[src/rtl/multi_shift_reg_seq.sv]
// multi_shift_reg_seq: WIDTH-bit register that runs one multi-cycle shift
// command per start request. It shifts one bit position per clock in the
// selected mode and reports progress on busy/done/err.
module multi_shift_reg_seq #(
   parameter int WIDTH = 8,
   parameter int CNT_W = 4
) (
   input  logic             clk,
   input  logic             rst,
   input  logic             start,
   input  logic [2:0]       mode,
   input  logic [CNT_W-1:0] count,
   input  logic [WIDTH-1:0] load_data,
   input  logic             ser_in,
   output logic [WIDTH-1:0] q,
   output logic             ser_out,
   output logic             busy,
   output logic             done,
   output logic             err
);

   typedef enum logic [1:0] {
      S_IDLE  = 2'd0,
      S_SHIFT = 2'd1,
      S_DONE  = 2'd2
   } state_t;

   localparam logic [2:0] M_PLOAD = 3'b000;
   localparam logic [2:0] M_SLL   = 3'b001;
   localparam logic [2:0] M_SRL   = 3'b010;
   localparam logic [2:0] M_ROL   = 3'b011;
   localparam logic [2:0] M_ROR   = 3'b100;
   localparam logic [2:0] M_SRA   = 3'b101;

   // Shift counts above the register width are clamped to this value
   localparam logic [CNT_W-1:0] WIDTH_C = CNT_W'(WIDTH);
   localparam logic [CNT_W-1:0] ONE_C   = CNT_W'(1);

   state_t           state_q, state_d;
   logic [WIDTH-1:0] data_q, data_d;
   logic             ser_q, ser_d;
   logic [2:0]       mode_q, mode_d;
   logic [CNT_W-1:0] rem_q, rem_d;
   logic             err_q, err_d;
   logic [WIDTH-1:0] shift_val;
   logic             shift_out;

   // One-bit shift of the current register under the latched mode
   always_comb begin
      shift_val = data_q;
      shift_out = 1'b0;
      case (mode_q)
         M_SLL: begin
            shift_val = {data_q[WIDTH-2:0], ser_in};
            shift_out = data_q[WIDTH-1];
         end
         M_SRL: begin
            shift_val = {ser_in, data_q[WIDTH-1:1]};
            shift_out = data_q[0];
         end
         M_ROL: begin
            shift_val = {data_q[WIDTH-2:0], data_q[WIDTH-1]};
            shift_out = data_q[WIDTH-1];
         end
         M_ROR: begin
            shift_val = {data_q[0], data_q[WIDTH-1:1]};
            shift_out = data_q[0];
         end
         M_SRA: begin
            shift_val = {data_q[WIDTH-1], data_q[WIDTH-1:1]};
            shift_out = data_q[0];
         end
         default: begin
            shift_val = data_q;
            shift_out = 1'b0;
         end
      endcase
   end

   // Next-state logic: command acceptance in IDLE, stepping in SHIFT
   always_comb begin
      state_d = state_q;
      data_d  = data_q;
      ser_d   = ser_q;
      mode_d  = mode_q;
      rem_d   = rem_q;
      err_d   = 1'b0;
      case (state_q)
         S_IDLE: begin
            if (start) begin
               if (mode > M_SRA) begin
                  err_d = 1'b1;
               end else if (mode == M_PLOAD) begin
                  data_d  = load_data;
                  state_d = S_DONE;
               end else if (count == '0) begin
                  state_d = S_DONE;
               end else begin
                  mode_d  = mode;
                  rem_d   = (count > WIDTH_C) ? WIDTH_C : count;
                  state_d = S_SHIFT;
               end
            end
         end
         S_SHIFT: begin
            data_d = shift_val;
            ser_d  = shift_out;
            rem_d  = rem_q - ONE_C;
            if (rem_q == ONE_C) begin
               state_d = S_DONE;
            end
         end
         S_DONE: begin
            state_d = S_IDLE;
         end
         default: begin
            state_d = S_IDLE;
         end
      endcase
   end

   // State register with asynchronous clear of all control and data
   always_ff @(posedge clk or posedge rst) begin
      if (rst) begin
         state_q <= S_IDLE;
         data_q  <= '0;
         ser_q   <= 1'b0;
         mode_q  <= '0;
         rem_q   <= '0;
         err_q   <= 1'b0;
      end else begin
         state_q <= state_d;
         data_q  <= data_d;
         ser_q   <= ser_d;
         mode_q  <= mode_d;
         rem_q   <= rem_d;
         err_q   <= err_d;
      end
   end

   assign q       = data_q;
   assign ser_out = ser_q;
   assign busy    = (state_q == S_SHIFT);
   assign done    = (state_q == S_DONE);
   assign err     = err_q;

endmodule

[config.mk]
export PLATFORM = asap7
export DESIGN_NAME = multi_shift_reg_seq
export DESIGN_NICKNAME = d
export VERILOG_FILES = /design/src/rtl/multi_shift_reg_seq.sv
export SDC_FILE = /design/constraint.sdc
export NUM_CORES = 1
export LEC_CHECK = 0
export BUFFER_PORTS_ARGS = -buffer_cell BUFx2_ASAP7_75t_R
export CORE_UTILIZATION = 45
export CORNER = BC
export CTS_BUF_LIST = BUFx4_ASAP7_75t_R BUFx8_ASAP7_75t_R
export DETAILED_ROUTE_END_ITERATION = 6
export PLACE_DENSITY = 0.69
export SYNTH_ARGS = -nofsm -noshare
export SYNTH_HDL_FRONTEND = slang
export SYNTH_SLANG_ARGS = --single-unit
[constraint.sdc]
# times in ps, capacitances in fF
create_clock -name clk -period 500 [get_ports clk]
set_clock_uncertainty 5 [all_clocks]
set_input_delay 50 -clock clk [delete_from_list [all_inputs] [get_ports clk]]
set_output_delay 50 -clock clk [all_outputs]
set_load 3 [all_outputs]
==> results of run 1 <==
## cells in the mapped netlist
| library cell | n | area (sq um) |
|---|---|---|
| INVx1 | 23 | 1.006 |
| DFFASRHQNx1 | 19 | 7.203 |
| AO21x1 | 14 | 1.225 |
| NAND2x1 | 12 | 1.050 |
| OA211x2 | 11 | 1.283 |
| OA21x2 | 11 | 1.123 |
| AOI21x1 | 7 | 0.8165 |
| OAI21x1 | 6 | 0.6998 |
| OR3x2 | 6 | 0.6124 |
| BUFx3 | 5 | 0.4374 |
| NOR2x1 | 5 | 0.4374 |
| AND2x2 | 4 | 0.3499 |
| AND3x1 | 4 | 0.3499 |
| AO22x1 | 3 | 0.3937 |
| OR3x1 | 3 | 0.2624 |
| AND2x4 | 2 | 0.2916 |
| AO32x1 | 2 | 0.2333 |
| INVx2 | 2 | 0.1166 |
| OR4x1 | 2 | 0.2041 |
| OR4x2 | 2 | 0.2333 |
| AND3x2 | 1 | 0.1021 |
| AND4x1 | 1 | 0.1021 |
| AND4x2 | 1 | 0.1166 |
| AO32x2 | 1 | 0.1312 |
| BUFx2 | 1 | 0.07290 |
| BUFx4f | 1 | 0.1166 |
| TIEHIx1 | 1 | 0.04374 |
| XNOR2x2 | 1 | 0.1604 |
## metal layers
| metal | vias up | global-route usage (%) |
|---|---|---|
| M6 | 0 | 0 |
| M1 | 591 | - |
| M2 | 877 | 15.96 |
| M5 | 0 | 2.914 |
| M3 | 79 | 13.78 |
| M7 | - | 0 |
| M4 | 23 | 1.891 |
## sequential cells by signal (all words and copies together), names as in the netlist
signal,flops
err,1
mode_q,3
q,8
rem_q,4
ser_out,1
state_q,2
## power by group
part           total, uW  switching, uW  internal, uW
combinational        260            131           129
clock               37.3           18.2          19.1
sequential           136           37.0          99.1
total                433            186           247
## kinds of logic after synthesis
family | Yosys count
XOR/XNOR | 1
other | 1
flip-flops | 19
AO/OA/AOI/OAI | 55
buffers and inverters | 32
AND/OR/NAND/NOR | 43
## worst register-to-register path, stage delays in order (launching register included)
cell         delay (ps)
DFFASRHQNx1          64
INVx2                16
NAND2x1              39
INVx2                37
OA211x2              43
OAI21x1               6
AO32x2               22
## path summary, 6_finish.rpt
path / end / cells past startpoint
worst max register to register: q[0] / 6
worst min register to register: ser_out / 1
worst min-delay path: err / 2
max in group asynchronous: mode_q[1] / 2
worst max-delay path: busy / 4
min in group asynchronous: q[2] / 2
## stage by stage
stage	total power, uW	instance area [sq um]	worst slack, ps
final	433.2	23.27	222.7
after global placement	394.3	22.86	265.7
after CTS	434.6	23.27	223.9
after global routing	449.0	23.27	215.1
after floorplan	368.1	19.96	311.7
after detailed placement	396.7	22.86	260.8
## layout make-up
class | count | area, sq um
Clock buffer | 4 | 0.4082
Sequential cell | 19 | 7.203
Fill cell | 219 | 16.97
Timing Repair Buffer | 30 | 2.187
Inverter | 25 | 1.123
Multi-Input combinational cell | 99 | 10.18
Tie cell | 19 | 0.8311
Tap cell | 46 | 1.341
==> flow_summary_export.csv, run 1 <==
group,metric,value,unit
logic_synthesis,synth_cell_types,28,
global_routing,grt_max_degree,20,
detailed_routing,top_layer,"M5",
critical_path,cp_slowest_stage_delay,64,ps
cells_and_area,layout_common_cells,"BUFx2, INVx1, DFFASRHQNx1, TIEHIx1, AO21x1",
cells_and_area,fin_nets,216,
floorplanning,std_cell_rows,23,
clock_network,clockBufferDepth,2,
logic_synthesis,synth-seq-area-share,37.57,%
floorplanning,die_h,8.527,um
critical_path,worstSetupEndpointType,"output port",
detailed_routing,drt_iter0_drc,44,
clock_network,htree_levels,1,
detailed_routing,wl_m2,147,um
critical_path,r2r_slack,255,ps
floorplanning,initial_core_util,47.65,%
detailed_routing,via_per_inst,6.488,
clock_network,postCtsSetupBuffers,0,
global_routing,grt_pass1_vias,1504,
logic_synthesis,synth.cell_area,19.17,sq um
global_routing,grtUsageTotal,7.041,%
critical_path,worstPathMaxFanout,15,
clock_network,clk_latency,38,ps
critical_path,cp-startpoint,"state_q[0]",
cells_and_area,area_delta_synth_final,21.37,%
global_routing,gr-total-overflow,0,
detailed_routing,vias,1570,
place,port_buffers,30,
clock_network,cts.repair.resized,0,
timing,slew_viol_final,0,
detailed_routing,routed_wl,393,um
place,dp_cells,238,
critical_path,cp_top_family,"buffers and inverters",
clock_network,cts_tree,"built",
critical_path,cp.arrival,222,ps
critical_path,worstPathRequired,445,ps
timing,holdWs,20.27,ps
place,place.gp.congestion,0.4952,
job,maxCapViolCount,0,
place,dpl.hpwl,304.4,um
logic_synthesis,synth-compound-area-share,30.80,%
logic_synthesis,synth_cells,151,
timing,timing.fmax,3.606,GHz
clock_network,cts-hold-fix-buffers,0,
clock_network,clock_sinks,19,
critical_path,crit_buf_inv,3,
clock_network,clk_pin_slew_worst_paths,16,ps
cells_and_area,mostFrequentLayoutCell,"BUFx2",
run_status,status,"completed",
critical_path,cp_common_cell,"INVx2",
cells_and_area,diodes,0,
detailed_routing,wl_m4,29,um
timing,fin_setup_tns,0,ps
cells_and_area,drive_above_1_share,38.78,%
logic_synthesis,synthSimpleGateAreaFrac,21.44,%
timing,period_share,55.47,%
logic_synthesis,ys_warn_count,1,
clock_network,cts_buffers,3,
pwr,peakVddDrop,4.323,mV
detailed_routing,wl_per_cell,1.624,um
detailed_routing,drcViolationCount,0,
floorplanning,core_area,40.24,sq um
timing,worst_slew_pin_slew,125.4,ps
critical_path,cp-start-kind,"flop",
cells_and_area,fin_util,57.83,%
cells_and_area,layoutNonFillerInstCount,242,
timing,hold_viol,0,
pwr,power_density,18620,nW/um^2
critical_path,crit_chain,"INVx2 -> NAND2x1 -> INVx2 -> BUFx2",
pwr,total_leakage_power,0.01136,uW
floorplanning,fp.dieW,8.527,um
worst_hold_path,hp-start,"mode[1]",
critical_path,path_class,"flop to output port",
critical_path,crit_slowest_cell,"DFFASRHQNx1",
detailed_routing,wl_m3,193,um
detailed_routing,antenna_left,0,
critical_path,r2r-start,"state_q[0]",
logic_synthesis,synth_seq_cells,19,
worst_hold_path,hold_path.class,"input pin to flop",
timing,rsz0062_at_grt,"false",
floorplanning,die_area,72.71,sq um
clock_network,cts_root_buffer,"BUFx4",
timing,setup_viol,0,
logic_synthesis,synth_comb_area_leader,"compound AO/OA/AOI/OAI gates",
logic_synthesis,synth-adder-area-share,0,%
logic_synthesis,synth_xor_area_share,0.8365,%
logic_synthesis,synth_area_per_cell,0.1270,sq um
detailed_routing,drt_pass1_iterations,2,
floorplanning,pin_count,31,
timing,fin_crit,277.3,ps
timing,slew_headroom,60.81,%
global_routing,grt_pass1_wl,642,um
Power figures use the tool's default switching activity.
==> inputs of run 2 (changes only) <==
--- a/config.mk
+++ b/config.mk
@@ -5,12 +5,13 @@
 export SDC_FILE = /design/constraint.sdc
 export NUM_CORES = 1
 export LEC_CHECK = 0
+export ABC_AREA = 1
 export BUFFER_PORTS_ARGS = -buffer_cell BUFx2_ASAP7_75t_R
 export CORE_UTILIZATION = 45
 export CORNER = BC
 export CTS_BUF_LIST = BUFx4_ASAP7_75t_R BUFx8_ASAP7_75t_R
 export DETAILED_ROUTE_END_ITERATION = 6
-export PLACE_DENSITY = 0.69
+export PLACE_DENSITY = 0.7
 export SYNTH_ARGS = -nofsm -noshare
 export SYNTH_HDL_FRONTEND = slang
 export SYNTH_SLANG_ARGS = --single-unit
==> constraint.sdc (replaced) <==
# times in ps, capacitances in fF
create_clock -name clk -period 255 [get_ports clk]
set_clock_uncertainty 5 [all_clocks]
set_input_delay 25.5 -clock clk [delete_from_list [all_inputs] [get_ports clk]]
set_output_delay 25.5 -clock clk [all_outputs]
set_load 3 [all_outputs]
==> flow_summary_export.csv, run 2 <==
group,metric,value,unit
logic_synthesis,yosysMostFrequentCell,"NAND2x1",
logic_synthesis,synth_area_leaders,"DFFASRHQNx1, OAI21x1, AOI21x1",
cells_and_area,mostFrequentLayoutCell,"BUFx2",
place,dp_cells,269,
detailed_routing,antenna_left,0,
logic_synthesis,synth.cell_area,22.50,sq um
clock_network,clockBufferDepth,2,
pwr,finalPower,1011,uW
cells_and_area,drive_above_1_share,29.69,%
critical_path,worstPathMaxFanout,13,
logic_synthesis,synth_seq_cells,19,
timing,rsz0062_at_grt,"false",
global_routing,grt_pass1_wl,672,um
logic_synthesis,synth_top_area_share,32.02,%
global_routing,grt_pass1_vias,1556,
detailed_routing,wl_per_cell,1.419,um
detailed_routing,vias,1620,
timing,fin_setup_tns,0,ps
global_routing,grtUsageTotal,6.482,%
logic_synthesis,synth-compound-area-share,28.78,%
logic_synthesis,ys_async_sr_fraction,100.0,%
timing,worst_slew_pin_slew,124.1,ps
logic_synthesis,synth_area_per_cell,0.1286,sq um
cells_and_area,area_delta_synth_final,20.28,%
cells_and_area,largest_reg_flops,8,
cells_and_area,fin_area,27.06,sq um
logic_synthesis,synth_xor_area_share,1.426,%
timing,setup_viol,0,
timing,fin_crit,208.2,ps
logic_synthesis,synth_cell_types,28,
place,place.gp.congestion,0.5078,
timing,timing.fmax,4.804,GHz
pwr,total_leakage_power,0.01289,uW
timing,slew_headroom,61.21,%
cells_and_area,diodes,0,
logic_synthesis,synth-adder-area-share,0,%
floorplanning,fp.dieW,9.070,um
detailed_routing,drcViolationCount,0,
clock_network,clock_sinks,19,
timing,slew_viol_final,0,
logic_synthesis,ys_warn_count,1,
logic_synthesis,synth-seq-area-share,32.02,%
detailed_routing,via_per_inst,5.806,
floorplanning,die_h,9.070,um
timing,hold_viol,0,
logic_synthesis,synthSimpleGateAreaFrac,28.39,%
logic_synthesis,synth_comb_area_leader,"compound AO/OA/AOI/OAI gates",
place,placed_area,26.26,sq um
critical_path,worstPathRequired,276,ps
place,dpl.hpwl,312.8,um
floorplanning,initial_core_util,47.48,%
critical_path,cp-start-kind,"flop",
cells_and_area,fin_nets,249,
floorplanning,std_cell_rows,25,
critical_path,cp.arrival,229,ps
detailed_routing,routed_wl,396,um
logic_synthesis,synthFlopType,"DFFASRHQNx1",
detailed_routing,drt_pass1_iterations,3,
logic_synthesis,synth_cells,175,
place,port_buffers,30,
job,maxCapViolCount,0,
pwr,peakVddDrop,6.969,mV
timing,period_share,81.64,%
global_routing,grt_max_degree,20,
cells_and_area,layout_common_cells,"BUFx2, NAND2x1, INVx1, OAI21x1, AOI21x1",
floorplanning,pin_count,31,
floorplanning,core_area,47.39,sq um
clock_network,postCtsSetupBuffers,0,
clock_network,clk_pin_slew_worst_paths,18,ps
critical_path,worstSetupEndpointType,"flop",
floorplanning,die_area,82.26,sq um
clock_network,clk_latency,39,ps
logic_synthesis,yosys-top-cells-count,"NAND2x1, INVx1, OAI21x1",
global_routing,gr-total-overflow,0,
clock_network,cts_root_buffer,"BUFx4",
run_status,status,"completed",
critical_path,path_class,"flop to flop",
logic_synthesis,synth_top_cell_by_area,"DFFASRHQNx1",
pwr,power_density,37360,nW/um^2
clock_network,htree_levels,1,
cells_and_area,layoutNonFillerInstCount,279,
clock_network,cts_tree,"built",
clock_network,cts_buffers,3,
worst_hold_path,hold_path.class,"input pin to flop",
detailed_routing,drt_iter0_drc,36,
==> run 2: cell count changes after synthesis, sizes merged, moves of 3 or more <==
cell | previous run | this run
NAND2 | 12 | 31
OAI21 | 6 | 22
AOI21 | 7 | 20
NOR2 | 5 | 17
OA211 | 11 | 0
OR3 | 9 | 0
OA21 | 11 | 4
AO21 | 14 | 8
AO22 | 3 | 0
AO32 | 3 | 0
NAND3 | 0 | 3
OR4 | 4 | 1
==> run 2: final cells by class <==
class	instances	area, sq um
Tap cell	50	1.458
Fill cell	283	20.32
Clock inverter	1	0.05832
Sequential cell	19	7.203
Clock buffer	3	0.3062
Timing Repair Buffer	37	2.712
Multi-Input combinational cell	123	13.18
Inverter	27	1.312
Tie cell	19	0.8311
==> run 2: path summary, 6_finish.rpt <==
path,startpoint,to,slack [ps],depth (start not counted)
setup / recovery,mode_q[1],q[4],47,7
hold / removal,load_data[2],q[2],4,4
setup reg to reg,mode_q[1],q[4],47,7
hold reg to reg,rem_q[3],rem_q[3],48,3
max in group asynchronous,rst,mode_q[0],217,2
min in group asynchronous,rst,rem_q[1],9,2
==> run 2: logic make-up (layout without fill, tap and decap cells) <==
| family | count (synthesis) | count (layout) |
|---|---|---|
| xor+xnor | 2 | 2 |
| simple gates | 64 | 64 |
| compound gates | 57 | 57 |
| flops | 19 | 19 |
| other cells | 1 | 19 |
| buf+inv | 32 | 68 |
==> run 2: critical path, stage by stage, from the launching register on <==
cell and delay, ps:
DFFASRHQNx1 73, INVx5 13, NOR2x1 12, NOR2x2 11, AOI21x1 15, NAND2x2 37
NAND2x1 15, OAI21x1 8
==> run 2: layer usage <==
metal / vias up / global-route usage [%] / routed length (um)
M1: 652 / - / -
M2: 888 / 15.33 / 152
M3: 62 / 12.29 / 191
M7: - / 0 / 0
M6: 0 / 0 / 0
M4: 18 / 2.120 / 34
M5: 0 / 1.840 / 17
==> run 2: stage by stage <==
step	setup slack [ps]	util [%]	hold slack, ps
floorplan	58.28	-	23.46
global placement	52.56	55.42	36.79
CTS	48.04	57.11	3.706
detailed placement	50.79	55.42	36.18
global route	40.54	57.11	3.986
finish	46.83	57.11	3.565
==> run 2: what timing repair did <==
| action | CTS | global route |
|---|---|---|
| hold buffers | 6 | 0 |
| resized for setup | 0 | 0 |
| endpoints found under the hold margin | 6 | 0 |
==> run 2: where the power goes <==
part | switching, uW | internal, uW
clock network | 38.3 | 29.6
registers | 81.0 | 185
logic | 427 | 250
total | 546 | 465
==> inputs of run 3 (changes only) <==
--- a/config.mk
+++ b/config.mk
@@ -11,7 +11,7 @@
 export CORNER = BC
 export CTS_BUF_LIST = BUFx4_ASAP7_75t_R BUFx8_ASAP7_75t_R
 export DETAILED_ROUTE_END_ITERATION = 6
-export PLACE_DENSITY = 0.7
+export PLACE_DENSITY = 0.68
 export SYNTH_ARGS = -nofsm -noshare
 export SYNTH_HDL_FRONTEND = slang
 export SYNTH_SLANG_ARGS = --single-unit
==> constraint.sdc (replaced) <==
# times in ps, capacitances in fF
create_clock -name clk -period 200 [get_ports clk]
set_clock_uncertainty 5 [all_clocks]
set_input_delay 20 -clock clk [delete_from_list [all_inputs] [get_ports clk]]
set_output_delay 20 -clock clk [all_outputs]
set_load 3 [all_outputs]
==> flow_summary_export.csv, run 3 (same netlist as run 2, synthesis figures left out) <==
group,metric,value,unit
detailed_routing,drcViolationCount,0,
floorplanning,core_area,47.39,sq um
timing,fin_crit,194.1,ps
worst_hold_path,hold_depth,4,
clock_network,clock_sinks,19,
cells_and_area,layoutNonFillerInstCount,297,
detailed_routing,wl_per_cell,1.471,um
critical_path,r2r-start,"mode_q[0]",
clock_network,clk_pin_slew_worst_paths,16,ps
clock_network,clockBufferDepth,2,
global_routing,grt_max_degree,20,
critical_path,r2r_slack,8,ps
clock_network,cts_buffers,3,
clock_network,htree_levels,1,
critical_path,cp_slowest_stage_delay,54,ps
floorplanning,pin_count,31,
cells_and_area,diodes,0,
cells_and_area,largest_reg_flops,8,
run_status,violations,"negative hold slack",
timing,period_share,97.06,%
clock_network,clk_latency,39,ps
detailed_routing,via_per_inst,5.764,
critical_path,crit_slowest_cell,"DFFASRHQNx1",
floorplanning,die_area,82.26,sq um
timing,worst_slew_pin_slew,122.9,ps
critical_path,crit_chain,"INVx2 -> NOR2x2 -> BUFx3 -> BUFx2",
critical_path,worstSetupEndpointType,"output port",
pwr,total_leakage_power,0.01421,uW
timing,slew_headroom,61.60,%
timing,rsz0062_at_grt,"false",
place,dpl.hpwl,335,um
pwr,power_density,48350,nW/um^2
global_routing,grt_pass1_wl,728,um
cells_and_area,area_delta_synth_final,27.67,%
pwr,peakVddDrop,9.899,mV
cells_and_area,layout_common_cells,"BUFx2, NAND2x1, INVx1, OAI21x1, AOI21x1",
detailed_routing,drt_pass1_iterations,2,
cells_and_area,drive_above_1_share,34.82,%
critical_path,path_class,"flop to output port",
place,place.gp.congestion,0.5104,
critical_path,rr_worst_depth,6,
place,port_buffers,30,
critical_path,worstPathMaxFanout,7,
floorplanning,die_h,9.070,um
cells_and_area,mostFrequentLayoutCell,"BUFx2",
worst_hold_path,hp-start,"count[2]",
timing,fin_setup_tns,0,ps
detailed_routing,wl_m3,227,um
critical_path,r2r-end,"q[4]",
global_routing,grtUsageTotal,7.072,%
clock_network,cts_root_buffer,"BUFx4",
detailed_routing,antenna_left,0,
cells_and_area,fin_area,28.72,sq um
global_routing,grt_pass1_vias,1663,
timing,hold_viol,1,
timing,slew_viol_final,0,
floorplanning,fp.dieW,9.070,um
detailed_routing,vias,1712,
timing,setup_viol,0,
detailed_routing,routed_wl,437,um
clock_network,cts_tree,"built",
job,maxCapViolCount,0,
timing,timing.fmax,5.151,GHz
global_routing,gr-total-overflow,0,
critical_path,worstPathRequired,175,ps
detailed_routing,drt_iter0_drc,6,
worst_hold_path,worstHoldEndpoint,"rem_q[2]",
detailed_routing,wl_m4,26,um
critical_path,cp.arrival,169,ps
run_status,status,"finished with violations",
detailed_routing,wl_m2,166,um
place,dp_cells,279,
cells_and_area,fin_nets,267,
floorplanning,initial_core_util,47.48,%
pwr,finalPower,1389,uW
worst_hold_path,hold_path.class,"input pin to flop",
critical_path,cp-start-kind,"flop",
timing,holdWs,-0.2608,ps
place,placed_area,27.19,sq um
floorplanning,std_cell_rows,25,
[run 3: power by group]
part / switching [uW] / leakage, uW / internal [uW]
logic: 603 / 0.0117 / 387
registers: 68.7 / 0.00216 / 236
clock network: 46.3 / 0.000304 / 47.9
total: 718 / 0.0142 / 670
[run 3: through the flow]
| step | util, % | worst slack (ps) |
|---|---|---|
| 3_3_place_gp | 57.38 | 6.226 |
| 5_1_grt | 60.62 | 1.754 |
| 2_1_floorplan | - | 3.283 |
| 6_report | 60.62 | 5.882 |
| 4_1_cts | 59.94 | 0.09842 |
| 3_5_place_dp | 57.38 | 1.324 |
[run 3: worst max-delay path by stage]
stage,slack [ps],start,endpoint
finish,6,state_q[1],busy
global route,2,mode_q[0],q[5]
floorplan,3,mode_q[0],q[1]
CTS,0.1,mode_q[1],q[5]
global placement,6,mode_q[1],q[4]
detailed placement,1,mode_q[1],q[5]
[run 3: critical path, delay by kind of cell, from the launching register on]
family,cells,cell delay [ps]
buffers and inverters,3,56
flip-flops,1,54
AND/OR/NAND/NOR,1,19
[run 3: cell type report]
type	instances	area (sq um)
clock buffers	4	0.4082
fillers	268	18.66
inverters	27	1.312
multi-input cells	123	13.18
flip-flops and latches	19	7.203
well taps	50	1.458
tie cells	19	0.8311
repair buffers	55	4.330
[run 3: routing by layer]
layer	share of wire (%)	GRT usage, %
M2	38	15.81
M3	52	14.64
M4	5.9	1.655
M5	3.9	2.056
M6	0	0
M7	0	0
[run 3: what timing repair did]
action	4_1_cts	5_1_grt
setup buffers	0	3
endpoints found under the hold margin	11	0
resized for setup	0	0
hold buffers	11	0
setup endpoints to repair	0	6
